==> src/rtl/mem_req_master_if.sv <==
// mem_req_master_if: request and response valid/ready streams between the fabric and mem_req_master.
// MEM_REQ_MASTER_BURST_EN adds req_len (beats-1).
interface mem_req_master_if #(parameter int AW = 10, parameter int DW = 16);
  logic          req_valid;
  logic          req_ready;
  logic          req_write;
  logic [AW-1:0] req_addr;
  logic [DW-1:0] req_wdata;
  logic          rsp_valid;
  logic          rsp_ready;
  logic [DW-1:0] rsp_data;
`ifdef MEM_REQ_MASTER_BURST_EN
  logic [3:0]    req_len;
  modport master (output req_valid, req_write, req_addr, req_wdata, req_len, rsp_ready,
                  input req_ready, rsp_valid, rsp_data);
  modport slave  (input req_valid, req_write, req_addr, req_wdata, req_len, rsp_ready,
                  output req_ready, rsp_valid, rsp_data);
`else
  modport master (output req_valid, req_write, req_addr, req_wdata, rsp_ready,
                  input req_ready, rsp_valid, rsp_data);
  modport slave  (input req_valid, req_write, req_addr, req_wdata, rsp_ready,
                  output req_ready, rsp_valid, rsp_data);
`endif
endinterface

==> src/rtl/mem_req_master.sv <==
// mem_req_master: turns a request stream into MemGen_16_10 SRAM cycles; reads return through a credit-guarded FIFO.
// Define MEM_REQ_MASTER_BURST_EN to add req_len multi-beat bursts.
module mem_req_master #(
  parameter int AW        = 10,
  parameter int DW        = 16,
  parameter int RD_LAT    = 1,
  parameter int RSP_DEPTH = 4
) (
  input  logic            clock,
  input  logic            reset_n,
  mem_req_master_if.slave bus,
  output logic            chip_en,
  output logic            wr_en,
  output logic            rd_en,
  output logic [AW-1:0]   addr,
  output logic [DW-1:0]   wr_data,
  input  logic [DW-1:0]   rd_data
);
  localparam int PW = $clog2(RSP_DEPTH);
  localparam int CW = PW + 1;
  typedef enum logic {IDLE, BURST} state_t;
  state_t          r_state, w_state_nxt;
  logic            r_live;
  logic            r_chip_en, r_wr_en, r_rd_en;
  logic [AW-1:0]   r_addr;
  logic [DW-1:0]   r_wr_data;
  logic [RD_LAT-1:0] r_pipe;
  logic [DW-1:0]   r_fifo [RSP_DEPTH];
  logic [PW-1:0]   r_wp, r_rp;
  logic [CW-1:0]   r_count, w_inflight, w_cred;
  logic            w_acc, w_push, w_pop, w_issue, w_wr;
  logic [AW-1:0]   w_addr;
  logic [DW-1:0]   w_wdata;
`ifdef MEM_REQ_MASTER_BURST_EN
  logic [3:0]      r_left, w_left_nxt;
  logic            r_b_wr;
`endif
  assign chip_en = r_chip_en;
  assign wr_en   = r_wr_en;
  assign rd_en   = r_rd_en;
  assign addr    = r_addr;
  assign wr_data = r_wr_data;
  // Every read between accept and FIFO push already owns a FIFO slot.
  assign w_inflight    = CW'($countones({r_pipe, r_rd_en}));
  assign w_cred        = CW'(RSP_DEPTH) - r_count - w_inflight;
  assign bus.req_ready = r_live && r_state == IDLE && w_cred != '0;
  assign w_acc         = bus.req_valid && bus.req_ready;
  assign w_push        = r_pipe[RD_LAT-1];
  assign bus.rsp_valid = r_count != '0;
  assign w_pop         = bus.rsp_valid && bus.rsp_ready;
  assign bus.rsp_data  = bus.rsp_valid ? r_fifo[r_rp] : '0;
  always_comb begin
    w_state_nxt = r_state;
    w_issue     = w_acc;
    w_wr        = bus.req_write;
    w_addr      = bus.req_addr;
    w_wdata     = bus.req_wdata;
`ifdef MEM_REQ_MASTER_BURST_EN
    w_left_nxt  = r_left;
    if (r_state == IDLE) begin
      w_state_nxt = (w_acc && bus.req_len != '0) ? BURST : IDLE;
      w_left_nxt  = w_acc ? bus.req_len : r_left;
    end else begin
      w_issue     = r_b_wr || w_cred != '0;
      w_wr        = r_b_wr;
      w_addr      = r_addr + 1'b1;
      w_wdata     = r_wr_data;
      w_left_nxt  = w_issue ? r_left - 1'b1 : r_left;
      w_state_nxt = (w_issue && r_left == 4'd1) ? IDLE : BURST;
    end
`endif
  end
  always_ff @(posedge clock or negedge reset_n)
    if (!reset_n) begin
      r_state   <= IDLE;
      r_live    <= 1'b0;
      r_chip_en <= 1'b0;
      r_wr_en   <= 1'b0;
      r_rd_en   <= 1'b0;
      r_addr    <= '0;
      r_wr_data <= '0;
      r_pipe    <= '0;
      r_wp      <= '0;
      r_rp      <= '0;
      r_count   <= '0;
    end else begin
      r_state   <= w_state_nxt;
      r_live    <= 1'b1;
      r_chip_en <= w_issue;
      r_wr_en   <= w_issue && w_wr;
      r_rd_en   <= w_issue && !w_wr;
      r_addr    <= w_issue ? w_addr : r_addr;
      r_wr_data <= w_issue ? w_wdata : r_wr_data;
      r_pipe    <= RD_LAT'({r_pipe, r_rd_en});
      r_wp      <= w_push ? r_wp + 1'b1 : r_wp;
      r_rp      <= w_pop ? r_rp + 1'b1 : r_rp;
      r_count   <= r_count + CW'(w_push) - CW'(w_pop);
    end
  always_ff @(posedge clock)
    if (w_push) r_fifo[r_wp] <= rd_data;
`ifdef MEM_REQ_MASTER_BURST_EN
  always_ff @(posedge clock or negedge reset_n)
    if (!reset_n) begin
      r_left <= '0;
      r_b_wr <= 1'b0;
    end else begin
      r_left <= w_left_nxt;
      r_b_wr <= w_acc ? bus.req_write : r_b_wr;
    end
`endif
  a_no_overflow: assert property (@(posedge clock) disable iff (!reset_n)
    !(w_push && !w_pop && r_count == CW'(RSP_DEPTH)));
  a_no_underflow: assert property (@(posedge clock) disable iff (!reset_n)
    !(w_pop && r_count == '0));
endmodule

==> src/flat_wrapper.sv <==
// flat-port wrapper written by rule: the top's interface ports become plain ports
module mem_req_master_flat 
#(
  parameter int AW        = 10,
  parameter int DW        = 16,
  parameter int RD_LAT    = 1,
  parameter int RSP_DEPTH = 4
)
  (clock, reset_n, chip_en, wr_en, rd_en, addr, wr_data, rd_data, bus_req_valid, bus_req_write, bus_req_addr, bus_req_wdata, bus_rsp_ready, bus_req_ready, bus_rsp_valid, bus_rsp_data);
  mem_req_master_if #(.AW(AW), .DW(DW)) bus_i ();
  input  logic clock;
  input  logic reset_n;
  output logic chip_en;
  output logic wr_en;
  output logic rd_en;
  output logic [AW-1:0] addr;
  output logic [DW-1:0] wr_data;
  input  logic [DW-1:0] rd_data;
  input wire logic [$bits(bus_i.req_valid)-1:0] bus_req_valid;
  input wire logic [$bits(bus_i.req_write)-1:0] bus_req_write;
  input wire logic [$bits(bus_i.req_addr)-1:0] bus_req_addr;
  input wire logic [$bits(bus_i.req_wdata)-1:0] bus_req_wdata;
  input wire logic [$bits(bus_i.rsp_ready)-1:0] bus_rsp_ready;
  output wire logic [$bits(bus_i.req_ready)-1:0] bus_req_ready;
  output wire logic [$bits(bus_i.rsp_valid)-1:0] bus_rsp_valid;
  output wire logic [$bits(bus_i.rsp_data)-1:0] bus_rsp_data;
  assign bus_i.req_valid = bus_req_valid;
  assign bus_i.req_write = bus_req_write;
  assign bus_i.req_addr = bus_req_addr;
  assign bus_i.req_wdata = bus_req_wdata;
  assign bus_i.rsp_ready = bus_rsp_ready;
  assign bus_req_ready = bus_i.req_ready;
  assign bus_rsp_valid = bus_i.rsp_valid;
  assign bus_rsp_data = bus_i.rsp_data;
  mem_req_master #(.AW(AW), .DW(DW), .RD_LAT(RD_LAT), .RSP_DEPTH(RSP_DEPTH)) u_core (.clock(clock), .reset_n(reset_n), .bus(bus_i), .chip_en(chip_en), .wr_en(wr_en), .rd_en(rd_en), .addr(addr), .wr_data(wr_data), .rd_data(rd_data));
endmodule
==> config.mk <==
export PLATFORM = ihp-sg13g2
export DESIGN_NAME = mem_req_master_flat
export DESIGN_NICKNAME = d
export VERILOG_FILES = /design/src/rtl/mem_req_master_if.sv /design/src/rtl/mem_req_master.sv /design/src/flat_wrapper.sv
export SDC_FILE = /design/constraint.sdc
export NUM_CORES = 1
export LEC_CHECK = 0
export BUFFER_PORTS_ARGS = -buffer_cell sg13g2_buf_2
export CORE_MARGIN = 20
export CORE_UTILIZATION = 56
export CTS_BUF_LIST = sg13g2_buf_4
export DETAILED_ROUTE_END_ITERATION = 10
export GPL_TIMING_DRIVEN = 0
export PLACE_DENSITY = 0.85
export SYNTH_ARGS = -nofsm -noshare
export SYNTH_HDL_FRONTEND = slang
export SYNTH_SLANG_ARGS = --single-unit
==> constraint.sdc <==
create_clock -name clock -period 1.7 [get_ports clock]
set_clock_uncertainty 0.2 [all_clocks]
set_input_delay 0.085 -clock clock [delete_from_list [all_inputs] [get_ports clock]]
set_output_delay 0.085 -clock clock [all_outputs]
set_load 0.005 [all_outputs]
* Word-level counts from Yosys, hierarchy flattened
Memory sizes are Yosys's and may differ from the RTL's. Cells that the tools add are included.
Word-level totals: bits in latches 0, output and inout port bits 47, bits of input ports 47, ROM bits 0, register bits after elaboration 38, bits in writable memories 64, memories 1
Memory list:
- u_core.r_fifo | depth 4, bits a word 16, rd ports 1, clocked after Yosys merged registers in 0, write ports 1, RTL line mem_req_master.sv:28 | logic [DW-1:0] r_fifo [RSP_DEPTH];
Cells by class: $add $sub $neg 7, bitwise gates (word level) 0, magnitude comparators 0, mux-type cells 3, eq/ne operators 0, shift-type cells 0, divide/modulo/power cells 0, reductions and logical operators 8, $mul 0
Operators with widths (number):
- 16-bit two-way mux | 1
- 3-bit nonzero test | 2
- 1-bit logical AND | 5
- 2-bit by 1-bit adder with 2-bit output, second input constant | 2
- 3-bit by 1-bit adder with 3-bit output | 1
- 3-bit by 1-bit subtractor with 3-bit output | 1
- 3-bit subtractor | 1
- 3-bit subtractor, first input constant | 1
- 1-bit by 1-bit adder with 2-bit output | 1
- 1-bit two-way mux | 2
- 1-bit zero test | 1

* Logic depth before layout (Yosys ltp)
Gate-level depths: netlist (run 1).
word-level depth 6, gate-level depth with buffers 7

* Worst setup path before layout (run 1)
No wires, ideal clock.
kind register to register, start point register u_core.r_pipe, end point register u_core.r_addr[9], in the netlist u_core.addr[9], setup slack 0.411 ns, stages on the path, launching flop included 7, period minus slack after synthesis 1.289 ns, arrival time 0.967 ns, path through dfrbpq_1 > buf_8 > a21o_1 > nand3b_1 > o21ai_1 > buf_2 > mux2_1
Between the ends: cells in the longest elaborated chain, start to end 5
RTL lines:
- start, declared | RTL line mem_req_master.sv:27 | logic [RD_LAT-1:0] r_pipe;
- start signal, assigned | RTL line mem_req_master.sv:94 | r_pipe <= RD_LAT'({r_pipe, r_rd_en});
- 1-bit by 1-bit adder with 2-bit output (implied by the code) | RTL line mem_req_master.sv:44 | assign w_inflight = CW'($countones({r_pipe, r_rd_en}));
- 3-bit subtractor | RTL line mem_req_master.sv:45 | assign w_cred = CW'(RSP_DEPTH) - r_count - w_inflight;
- 3-bit nonzero test | RTL line mem_req_master.sv:46 | assign bus.req_ready = r_live && r_state == IDLE && w_cred != '0;
- 1-bit logical AND | RTL line mem_req_master.sv:46
- 1-bit logical AND | RTL line mem_req_master.sv:47 | assign w_acc = bus.req_valid && bus.req_ready;
- end signal, assigned | RTL line mem_req_master.sv:92 | r_addr <= w_issue ? w_addr : r_addr;
- end, declared | RTL line mem_req_master.sv:25 | logic [AW-1:0] r_addr;
Every way passes these cells. A chain may end at the register's enable or synchronous reset.

* Worst setup path in the final report (run 1)
start point register u_core.r_pipe, end point register u_core.r_wr_data[11], in the netlist u_core.wr_data[11]
Between the ends: cells in the longest elaborated chain, start to end 5
RTL lines:
- 1-bit by 1-bit adder with 2-bit output (implied by the code) | RTL line mem_req_master.sv:44
- 3-bit subtractor | RTL line mem_req_master.sv:45
- 3-bit nonzero test | RTL line mem_req_master.sv:46
- 1-bit logical AND | RTL line mem_req_master.sv:46
- 1-bit logical AND | RTL line mem_req_master.sv:47
- end signal, assigned | RTL line mem_req_master.sv:93 | r_wr_data <= w_issue ? w_wdata : r_wr_data;
- end, declared | RTL line mem_req_master.sv:26 | logic [DW-1:0] r_wr_data;
Every way passes these cells.

==> results of run 1 <==
[layer usage]
layer	global-route usage	vias to the layer above	wire, um
Metal1	-	1549	-
Metal2	0.225	1321	9060
Metal3	0.115	50	5800
Metal4	0	2	312
Metal5	0	-	8
[through the flow]
step	util	cell area [sq um]
after floorplan	-	8450
after CTS	0.785	10600
after global routing	0.788	10600
after detailed placement	0.699	9430
final	0.788	10600
after global placement	0.689	9300
[sequential cells by signal, summed over array words and instances (netlist names)]
| name | count |
|---|---|
| u_core.r_live | 1 |
| u_core.r_rp | 2 |
| u_core.chip_en | 1 |
| u_core.addr | 10 |
| u_core.rd_en | 1 |
| u_core.r_pipe | 1 |
| u_core.r_fifo | 64 |
| u_core.r_count | 3 |
| u_core.r_wp | 2 |
| u_core.wr_en | 1 |
| u_core.wr_data | 16 |
[report_power, final]
| group | internal [mW] | switching, mW | total (mW) |
|---|---|---|---|
| Combinational | 1.46 | 0.714 | 2.18 |
| Sequential | 4.50 | 0.382 | 4.88 |
| Clock | 0.384 | 0.512 | 0.896 |
| Total | 6.34 | 1.61 | 7.95 |
[layout make-up]
| class | instances | area [sq um] |
|---|---|---|
| Buffer | 14 | 163 |
| Clock buffer | 17 | 247 |
| Clock inverter | 10 | 54.4 |
| Fill cell | 466 | 2860 |
| Inverter | 4 | 21.8 |
| Multi-Input combinational cell | 161 | 2800 |
| Sequential cell | 102 | 5000 |
| Tie cell | 65 | 472 |
| Timing Repair Buffer | 163 | 1880 |
[synthesized netlist by cell type (3+ instances only)]
library cell / instances
a21oi_1: 3
and2_1: 16
buf_1: 8
buf_2: 5
buf_8: 3
dfrbpq_1: 102
inv_1: 4
mux2_1: 90
mux4_1: 16
nand2_1: 6
nand3_1: 4
nand3b_1: 3
nor2_1: 6
xnor2_1: 4
xor2_1: 3
[worst register-to-register path, stage delays in order (launching register included)]
cell	delay, ns
dfrbpq_1	0.20
buf_8	0.08
buf_4	0.11
a21o_1	0.11
nand3b_1	0.12
o21ai_1	0.14
buf_1	0.10
buf_1	0.06
buf_1	0.13
buf_8	0.12
mux2_1	0.17
[kinds of logic after synthesis]
group,count (synthesis),synth area share
multiplexers,106,0.281
flip-flops,102,0.625
AND/OR/NAND/NOR,43,0.0495
buffers and inverters,20,0.0245
XOR/XNOR,7,0.0127
AO/OA/AOI/OAI,5,0.00613
other,1,0.000908
[timing repair]
item | in CTS | in global routing
gates resized for setup | 20 | 9
pin swaps | 2 | 1
setup endpoints to repair | 50 | 22
setup buffers | 6 | 0
hold endpoints to repair | 99 | 0
hold buffers | 45 | 0
[path summary, 6_finish.rpt]
path | endpoint | cells after the start
min in group asynchronous | u_core.wr_data[6] | 2
worst min-delay path | u_core.r_pipe | 0
worst min register to register | u_core.r_pipe | 0
worst max-delay path | u_core.wr_data[11] | 10
max in group asynchronous | u_core.wr_data[11] | 4
worst max register to register | u_core.wr_data[11] | 10
==> results.md, run 1 <==
* Most frequent CP cell: buf_1
* Crit-path max FO at 8
* Root Buffer: buf_4
* Hold_sp: u_core.rd_en
* Synth Flop Type: dfrbpq_1
* Clock Sinks at around 100
* Mapped Area at between 7000 and 8000 sq um
* Share of layout cells above drive strength 1 at 0.250
* Total power at 7.95 mW
* CTS H-tree lvls at 4
* Synth area leader: dfrbpq_1
* Placer Congestion at roughly 0.55
* Setup TNS at 0 ns
* Total CTS buffers at 17
* Max-slew violations at 0
* Critical path endpoint category: register
* Router iterations before antenna repair at 4
* Power Density at about 750 nW/um^2
* Failing checks: fanout limit
* Die Y-Extent at around 160 um
* Max-fanout violation count at 1
* Global Route Usage Sum at 0.0817
* Iteration-0 DRC Markers at 180
* Total I/O pin count at 94
* Place WS at -0.379 ns
* Worst-path clk slew at around 0.05 ns
* Placed cells at between 400 and 500
* DIE AREA at approximately 25000 sq um
* Status: finished with violations
* Critical path type: register to register
* Crit path from: u_core.r_pipe
* Core area at between 10000 and 15000 sq um
* Netlist cell types at 26
* Die Wd at between 150 and 200 um
* Wirelength per Cell at ~28 um
* Net count, final at roughly 580
* Area contributors post-synth: dfrbpq_1 63%, mux2_1 20%, mux4_1 7.6%, and2_1 1.8%, buf_8 0.89%
* Final min period at about 1.7 ns
* Slowest stage cell, crit path: dfrbpq_1
* Worst-Skew Late Latency at roughly 0.29 ns
* Register area share after synthesis at 0.625
* Reg2reg start: u_core.r_pipe
* TritonCTS clock tree: built
* GRT overflow at 0
* DRC viols at 0
* TAP cells at 0
* Antenna Nets Post-Route at 0
* Type of the most critical hold path: register to register
* Via Count at just under 3000
* Final setup vio count at 0
* Slew @ Worst Pin at around 0.3 ns
* Flops & latches, synth at between 100 and 150
* Row count at 30
* # port buffers at a little over 90
* Antenna violations before repair at 0
* Number of max-cap violations at 0
* R2R Setup Slk at ~0.037 ns
* Commonest non-fill, non-tap cells in the layout: 99 x buf_2, 99 x dfrbpq_1, 90 x mux2_1, 65 x tiehi, 45 x dlygate4sd3_1
* Peak VDD IR at 9170 uV
* Hold Slack at 0.0686 ns
* Buffers and inverters on the worst path at 6
* Avg Inst Size Synth at 28.1 sq um
* WL final at about 15000 um
* Cells after Synth at 284
* Crit path cell chain: buf_8 > buf_4 > a21o_1 > nand3b_1 > o21ai_1 > buf_1 > buf_1 > buf_1 > buf_8 > mux2_1
* Diode count at 0
* Vias/cell at roughly 5.5
* CP top delay family: buffers and inverters
* Starting density of the core at 0.592
* Post-synth top area share at 0.625
* CP arrival at 1.64 ns
* Pin count of the biggest net entering global routing at 17
* Number of global-route vias before repair at between 3000 and 4000
* Leakage at roughly 280 nW
* Syn-to-layout area delta at 33.2%
* First-pass GRT wire length at 23200 um
* Final setup margin at 0.0368 ns
* Non-Filler Instances at 536
* Final worst path period share at 0.978
* Highest Clock Rate at approximately 0.6 GHz
* Slew HR at 0.883
* CP Launch Type: register
* Hpwl dp at around 10000 um
* Final count of hold timing violations at 0
* Longest Clk Path Bufs at 2
* Yosys warnings at 1
* Max incr delay on CP at roughly 0.20 ns
* Worst endpoint required time at about 1.7 ns
No activity file was read; power rests on OpenSTA's default activity.
==> run 2: changes to the inputs <==
Settings changed: CORE_ASPECT_RATIO set to 1.4.
==> run 2 against run 1 <==
- the flow still finishes with violations (fanout limit)
- die area increased by 0.53%
- worst hold slack barely moved
- clock power down 1%
- routed wire length is 5.1% higher
- utilization fell by 1.2 points
- combinational power barely moved
- sequential power about the same
- via count rose by 1.3%
- cell area shrank 0.38%
- count of clock-buffer cells in the layout is the same
- critical path type unchanged
- largest cell class unchanged
==> results.md, run 2 (synthesis gave the netlist of run 1 again) <==
* Critical path type: register to register (unchanged)
* Type of the most critical hold path: register to register (unchanged)
* Power Density at 751 nW/um^2 (was 748 nW/um^2)
* Final min period at 1.63 ns (was 1.66 ns)
* GRT overflow at 0 (unchanged)
* Crit-path max FO at 8 (unchanged)
* Peak VDD IR at 4200 uV (was 9170 uV)
* Status: finished with violations (unchanged)
* Placed cell area at 9430 sq um (unchanged)
* Post-route cell area at 10600 sq um (about the same)
* Hold path depth at 0 (unchanged)
* Hpwl dp at 11100 um (was 10500 um)
* CTS H-tree lvls at 4 (unchanged)
* Critical path endpoint category: register (unchanged)
* Wirelength per Cell at 29.9 um (was 28.3 um)
* Starting density of the core at 0.585 (was 0.592)
* Final worst path period share at 0.960 (was 0.978)
* Setup TNS at 0 ns (unchanged)
* Core area at 13700 sq um (was 13500 sq um)
* FF+latch area at 5000 sq um (about the same)
* # port buffers at 93 (unchanged)
* Final count of hold timing violations at 0 (unchanged)
* Failing checks: fanout limit (unchanged)
* Total I/O pin count at 94 (unchanged)
* WL final at 16000 um (was 15200 um)
* Diode count at 0 (unchanged)
* Die Wd at 141 um (was 159 um)
* Max reg flops at 64 (unchanged)
* Worst-Skew Late Latency at 0.29 ns (about the same)
* Most common cell after layout, fill and taps aside: buf_2
* Worst-path clk slew at 0.05 ns (about the same)
* Vias/cell at 5.54 (was 5.45)
* Number of max-cap violations at 0 (unchanged)
* Share of layout cells above drive strength 1 at 0.258 (was 0.250)
* Leakage at 287 nW (was 277 nW)
* Antenna Nets Post-Route at 0 (unchanged)
* Net count, final at 573 (was 575)
* DIE AREA at 25600 sq um (was 25400 sq um)
* Hold_sp: u_core.rd_en (unchanged)
* Top reg by flops: u_core.r_fifo (unchanged)
* Non-Filler Instances at 534 (was 536)
* Global Route Usage Sum at 0.0856 (was 0.0817)
* Area of the multi-input gates at 2790 sq um (was 2800 sq um)
* Placed cells at 460 (unchanged)
* Fillers at 484 (was 466)
* Row count at 36 (was 30)
* Antenna violations before repair at 0 (unchanged)
* Reg2reg start: u_core.r_pipe (unchanged)
* Die Y-Extent at 181 um (was 159 um)
* Router iterations before antenna repair at 4 (unchanged)
* Iteration-0 DRC Markers at 143 (was 180)
* Longest Clk Path Bufs at 2 (unchanged)
* TAP cells at 0 (unchanged)
* CP Launch Type: register (unchanged)
* Worst endpoint required time at 1.68 ns (was 1.67 ns)
* Worst-case reg-to-reg path depth at 10 (unchanged)
* Highest Clock Rate at 0.613 GHz (was 0.601 GHz)
* Slew HR at 0.888 (was 0.883)
* Max-fanout violation count at 1 (unchanged)
* Root Buffer: buf_4 (unchanged)
* Slew @ Worst Pin at 0.280 ns (was 0.293 ns)
* Syn-to-layout area delta at 32.7% (was 33.2%)
* First-pass GRT wire length at 23800 um (was 23200 um)
* Number of global-route vias before repair at 3259 (was 3273)
* Final setup vio count at 0 (unchanged)
* Total CTS buffers at 17 (unchanged)
* Hold EP: u_core.r_pipe (unchanged)
* DRC viols at 0 (unchanged)
* TritonCTS clock tree: built (unchanged)
* Final setup margin at 0.0674 ns (was 0.0368 ns)
* Place WS at -0.278 ns (was -0.379 ns)
* Commonest non-fill, non-tap cells in the layout: 104 x buf_2, 98 x dfrbpq_1, 90 x mux2_1, 65 x tiehi, 45 x dlygate4sd3_1 (was 99 x buf_2, 99 x dfrbpq_1, 90 x mux2_1, 65 x tiehi, 45 x dlygate4sd3_1)
* R2R Setup Slk at 0.07 ns (was 0.04 ns)
* Max-slew violations at 0 (unchanged)
* R2r endpoint: u_core.wr_data[15] (was u_core.wr_data[11])
* Via Count at 2960 (was 2922)
* Clock Sinks at 102 (unchanged)
* Placer Congestion at 0.538 (was 0.552)
* Pin count of the biggest net entering global routing at 17 (unchanged)
* CP arrival at 1.61 ns (was 1.64 ns)
[run 2: critical path: stages (launching register included)]
cell and delay, ns:
dfrbpq_1 0.20, buf_8 0.08, buf_4 0.10, xor2_1 0.11
nor2_1 0.06, o21ai_1 0.10, buf_2 0.12, buf_1 0.10
buf_2 0.10, buf_2 0.16, mux2_1 0.20
[run 2: how the worst max path moves through the flow]
stage / start / slack [ns] / to / cells past startpoint
2_1_floorplan: u_core.r_pipe / 0.41 / u_core.addr[9] / 6
3_3_place_gp: u_core.r_pipe / 0.26 / u_core.r_fifo[0][14] / 5
3_5_place_dp: u_core.r_pipe / -0.28 / u_core.addr[1] / 10
4_1_cts: u_core.r_count[1] / 0.009 / bus_rsp_data[6] / 7
5_1_grt: u_core.r_pipe / -0.03 / u_core.wr_data[15] / 10
6_report: u_core.r_pipe / 0.07 / u_core.wr_data[15] / 10
[run 2: stage by stage]
stage	hold WS [ns]	util	power [mW]
after detailed placement	0.0120	0.691	6.97
after global placement	0.0123	0.681	6.84
after floorplan	-0.0591	-	6.17
after global routing	0.0573	0.776	8.31
after CTS	0.00941	0.773	7.97
final	0.0682	0.776	7.96
[run 2: power by group]
part,switching [mW],internal (mW),total (mW)
registers,0.372,4.50,4.87
logic,0.743,1.46,2.20
clock network,0.503,0.383,0.886
[run 2: repair_timing]
item	in CTS	in global routing
pin swaps	2	2
hold buffers	45	0
setup buffers	2	1
endpoints found under the setup margin	49	40
endpoints found under the hold margin	98	0
resized for setup	18	11
[run 2: final cells by class]
cell class	count	area share
Buffer	15	0.0164
Timing Repair Buffer	160	0.173
Sequential cell	102	0.472
Tie cell	65	0.0445
Multi-Input combinational cell	161	0.263
Clock buffer	17	0.0233
Clock inverter	10	0.00514
Inverter	4	0.00205
[run 2: metal layers]
layer,GRT usage,vias to the layer above,wire [um]
Metal5,0,-,0
Metal4,0.00144,0,331
Metal3,0.118,49,6220
Metal2,0.237,1362,9420
Metal1,-,1549,-
==> run 3: changes to the inputs <==
Settings changed: PLACE_DENSITY 0.85 to 0.83, REMOVE_ABC_BUFFERS set to 1.
==> run 3 against run 2 <==
- the run still ends with fanout limit unresolved
- non-clock buffer count down 10
- cell count is 1.9% lower
- register-to-register slack about the same
- combinational power shrank 5%
- critical path type unchanged
- sequential share of layout area grew 0.88 points
==> results.md, run 3 (synthesis gave the netlist of run 1 again) <==
* Total CTS buffers at 17 (unchanged)
* GRT overflow at 0 (unchanged)
* Most common cell after layout, fill and taps aside: dfrbpq_1 (was buf_2)
* Worst-path clk slew at 0.05 ns (about the same)
* Diode count at 0 (unchanged)
* CP top delay family: buffers and inverters (unchanged)
* Iteration-0 DRC Markers at 112 (was 143)
* Critical path depth at 7 (was 10)
* Core area at 13700 sq um (unchanged)
* Worst endpoint required time at 1.69 ns (was 1.68 ns)
* Post-route cell area at 10400 sq um (was 10600 sq um)
* Final setup margin at 0.0572 ns (was 0.0674 ns)
* Number of max-cap violations at 0 (unchanged)
* Max incr delay on CP at 0.21 ns (was 0.20 ns)
* Final count of hold timing violations at 0 (unchanged)
* Crit path from: u_core.r_pipe (unchanged)
* Place WS at -0.178 ns (was -0.278 ns)
* Failing checks: fanout limit (unchanged)
* # port buffers at 93 (unchanged)
* Starting density of the core at 0.585 (unchanged)
* Row count at 36 (unchanged)
* Total I/O pin count at 94 (unchanged)
* Worst-case reg-to-reg path depth at 7 (was 10)
* Critical path type: register to register (unchanged)
* Worst-Skew Late Latency at 0.30 ns (was 0.29 ns)
* Reg2reg start: u_core.r_pipe (unchanged)
* Die Y-Extent at 181 um (unchanged)
* Sw Pwr at 1.61 mW (was 1.62 mW)
* Final setup vio count at 0 (unchanged)
* Number of global-route vias before repair at 3219 (was 3259)
* TAP cells at 0 (unchanged)
* Slew HR at 0.883 (was 0.888)
* WL final at 15500 um (was 16000 um)
* Area of the multi-input gates at 2790 sq um (unchanged)
* Fillers at 487 (was 484)
* Antenna Nets Post-Route at 0 (unchanged)
* Sequential share of power at 0.619 (was 0.612)
* Wirelength per Cell at 29.6 um (was 29.9 um)
* Type of the most critical hold path: register to register (unchanged)
* Status: finished with violations (unchanged)
* Longest Clk Path Bufs at 2 (unchanged)
* Final min period at 1.64 ns (was 1.63 ns)
* Crit path cell chain: buf_1 > a21o_1 > nand3b_1 > o21ai_1 > buf_1 > buf_1 > mux2_1 (was buf_8 > buf_4 > xor2_1 > nor2_1 > o21ai_1 > buf_2 > buf_1 > buf_2 > buf_2 > mux2_1)
* Max-fanout violation count at 1 (unchanged)
* Slew @ Worst Pin at 0.293 ns (was 0.280 ns)
* CP Launch Type: register (unchanged)
* R2R Setup Slk at 0.06 ns (was 0.07 ns)
* Die Wd at 141 um (unchanged)
* Router iterations before antenna repair at 4 (unchanged)
* Post-CTS setup buffer count at 0 (was 2)
* Sw frac at 0.205 (was 0.203)
* Clock power frac at 0.113 (was 0.111)
* Comb power frac at 0.267 (was 0.276)
* Buffers and inverters on the worst path at 3 (was 6)
* Most frequent CP cell: buf_1 (was buf_2)
* Commonest non-fill, non-tap cells in the layout: 101 x dfrbpq_1, 100 x buf_2, 90 x mux2_1, 65 x tiehi, 45 x dlygate4sd3_1 (was 104 x buf_2, 98 x dfrbpq_1, 90 x mux2_1, 65 x tiehi, 45 x dlygate4sd3_1)
* Pin count of the biggest net entering global routing at 17 (unchanged)
* DIE AREA at 25600 sq um (unchanged)
* Power Density at 758 nW/um^2 (was 751 nW/um^2)
* Top reg by flops: u_core.r_fifo (unchanged)
* Vias/cell at 5.50 (was 5.54)
* Final worst path period share at 0.966 (was 0.960)
* Net count, final at 563 (was 573)
* Hpwl dp at 10700 um (was 11100 um)
* Placed cell area at 9320 sq um (was 9430 sq um)
* Syn-to-layout area delta at 30.1% (was 32.7%)
* Internal power at 6.26 mW (was 6.34 mW)
* Via Count at 2883 (was 2960)
* Root Buffer: buf_4 (unchanged)
* Total power at 7.88 mW (was 7.96 mW)
* Leakage at 296 nW (was 287 nW)
* RSZ-0062 raised after global routing: true
* FF+latch area at 5000 sq um (about the same)
* CTS H-tree lvls at 4 (unchanged)
* Antenna violations before repair at 0 (unchanged)
* Capture point of the worst path: u_core.wr_data[2] (was u_core.wr_data[15])
* CP arrival at 1.63 ns (was 1.61 ns)
* DRC viols at 0 (unchanged)
* First-pass GRT wire length at 23200 um (was 23800 um)
* TritonCTS clock tree: built (unchanged)
* Crit-path max FO at 8 (unchanged)
* Max-slew violations at 0 (unchanged)
* Max reg flops at 64 (unchanged)
* Peak VDD IR at 8530 uV (was 4200 uV)
* Placer Congestion at 0.563 (was 0.538)
* Clock Sinks at 102 (unchanged)
* Highest Clock Rate at 0.609 GHz (was 0.613 GHz)
* Share of layout cells above drive strength 1 at 0.233 (was 0.258)
* R2r endpoint: u_core.wr_data[2] (was u_core.wr_data[15])
* Global Route Usage Sum at 0.0850 (was 0.0856)
* Slowest stage cell, crit path: dfrbpq_1 (unchanged)
* Critical path endpoint category: register (unchanged)
## run 3: changes by cell type in the layout (fill, tap and decap cells not counted), sizes merged
cell / previous run / this run
buf: 147 / 137
## run 3: area by class of cell
class,count,area share
sequential,102,0.481
multi-input combinational,161,0.268
timing repair buffer,165,0.174
tie,65,0.0454
clock buffer,17,0.0237
clock inverter,10,0.00524
inverter,4,0.00209
## run 3: power by group through the flow
stage,clock [mW],combinational (mW),sequential [mW]
floorplan,0,1.29,4.87
global placement,0,1.83,5.00
detailed placement,0,2.02,4.92
CTS,0.900,2.11,4.88
global route,0.979,2.28,4.95
finish,0.894,2.10,4.88
## run 3: what timing repair did
item | in CTS | in global routing
endpoints found under the setup margin | 14 | 42
cloned | 0 | 0
resized for setup | 8 | 5
hold buffers | 45 | 0
endpoints found under the hold margin | 106 | 0
## run 3: per-stage QoR
step           std cells  TNS [ns]  hold WS (ns)  utilization
3_5_place_dp         452     -1.06        0.0149        0.683
6_report             524         0        0.0578        0.761
4_1_cts              524         0        0.0567        0.760
2_1_floorplan        332    -14.40       -0.0591            -
3_3_place_gp         425    -27.31        0.0137        0.668
5_1_grt              524    -0.384        0.0504        0.761
## run 3: worst min path at each step
stage | from | end | slack, ns | cells after the start
6_report | u_core.rd_en | u_core.r_pipe | 0.06 | 0
5_1_grt | bus_req_write | u_core.rd_en | 0.05 | 3
4_1_cts | bus_req_write | u_core.rd_en | 0.06 | 3
3_3_place_gp | bus_req_write | u_core.rd_en | 0.01 | 2
2_1_floorplan | bus_req_write | u_core.rd_en | -0.06 | 1
3_5_place_dp | bus_req_write | u_core.rd_en | 0.01 | 2
## run 3: metal layers
layer | vias to the layer above | GRT usage | part of all wire | wire, um
Metal3 | 46 | 0.128 | 0.43 | 6660
Metal5 | - | 0 | 0 | 0
Metal2 | 1311 | 0.223 | 0.55 | 8570
Metal1 | 1526 | - | - | -
Metal4 | 0 | 0.000901 | 0.018 | 272
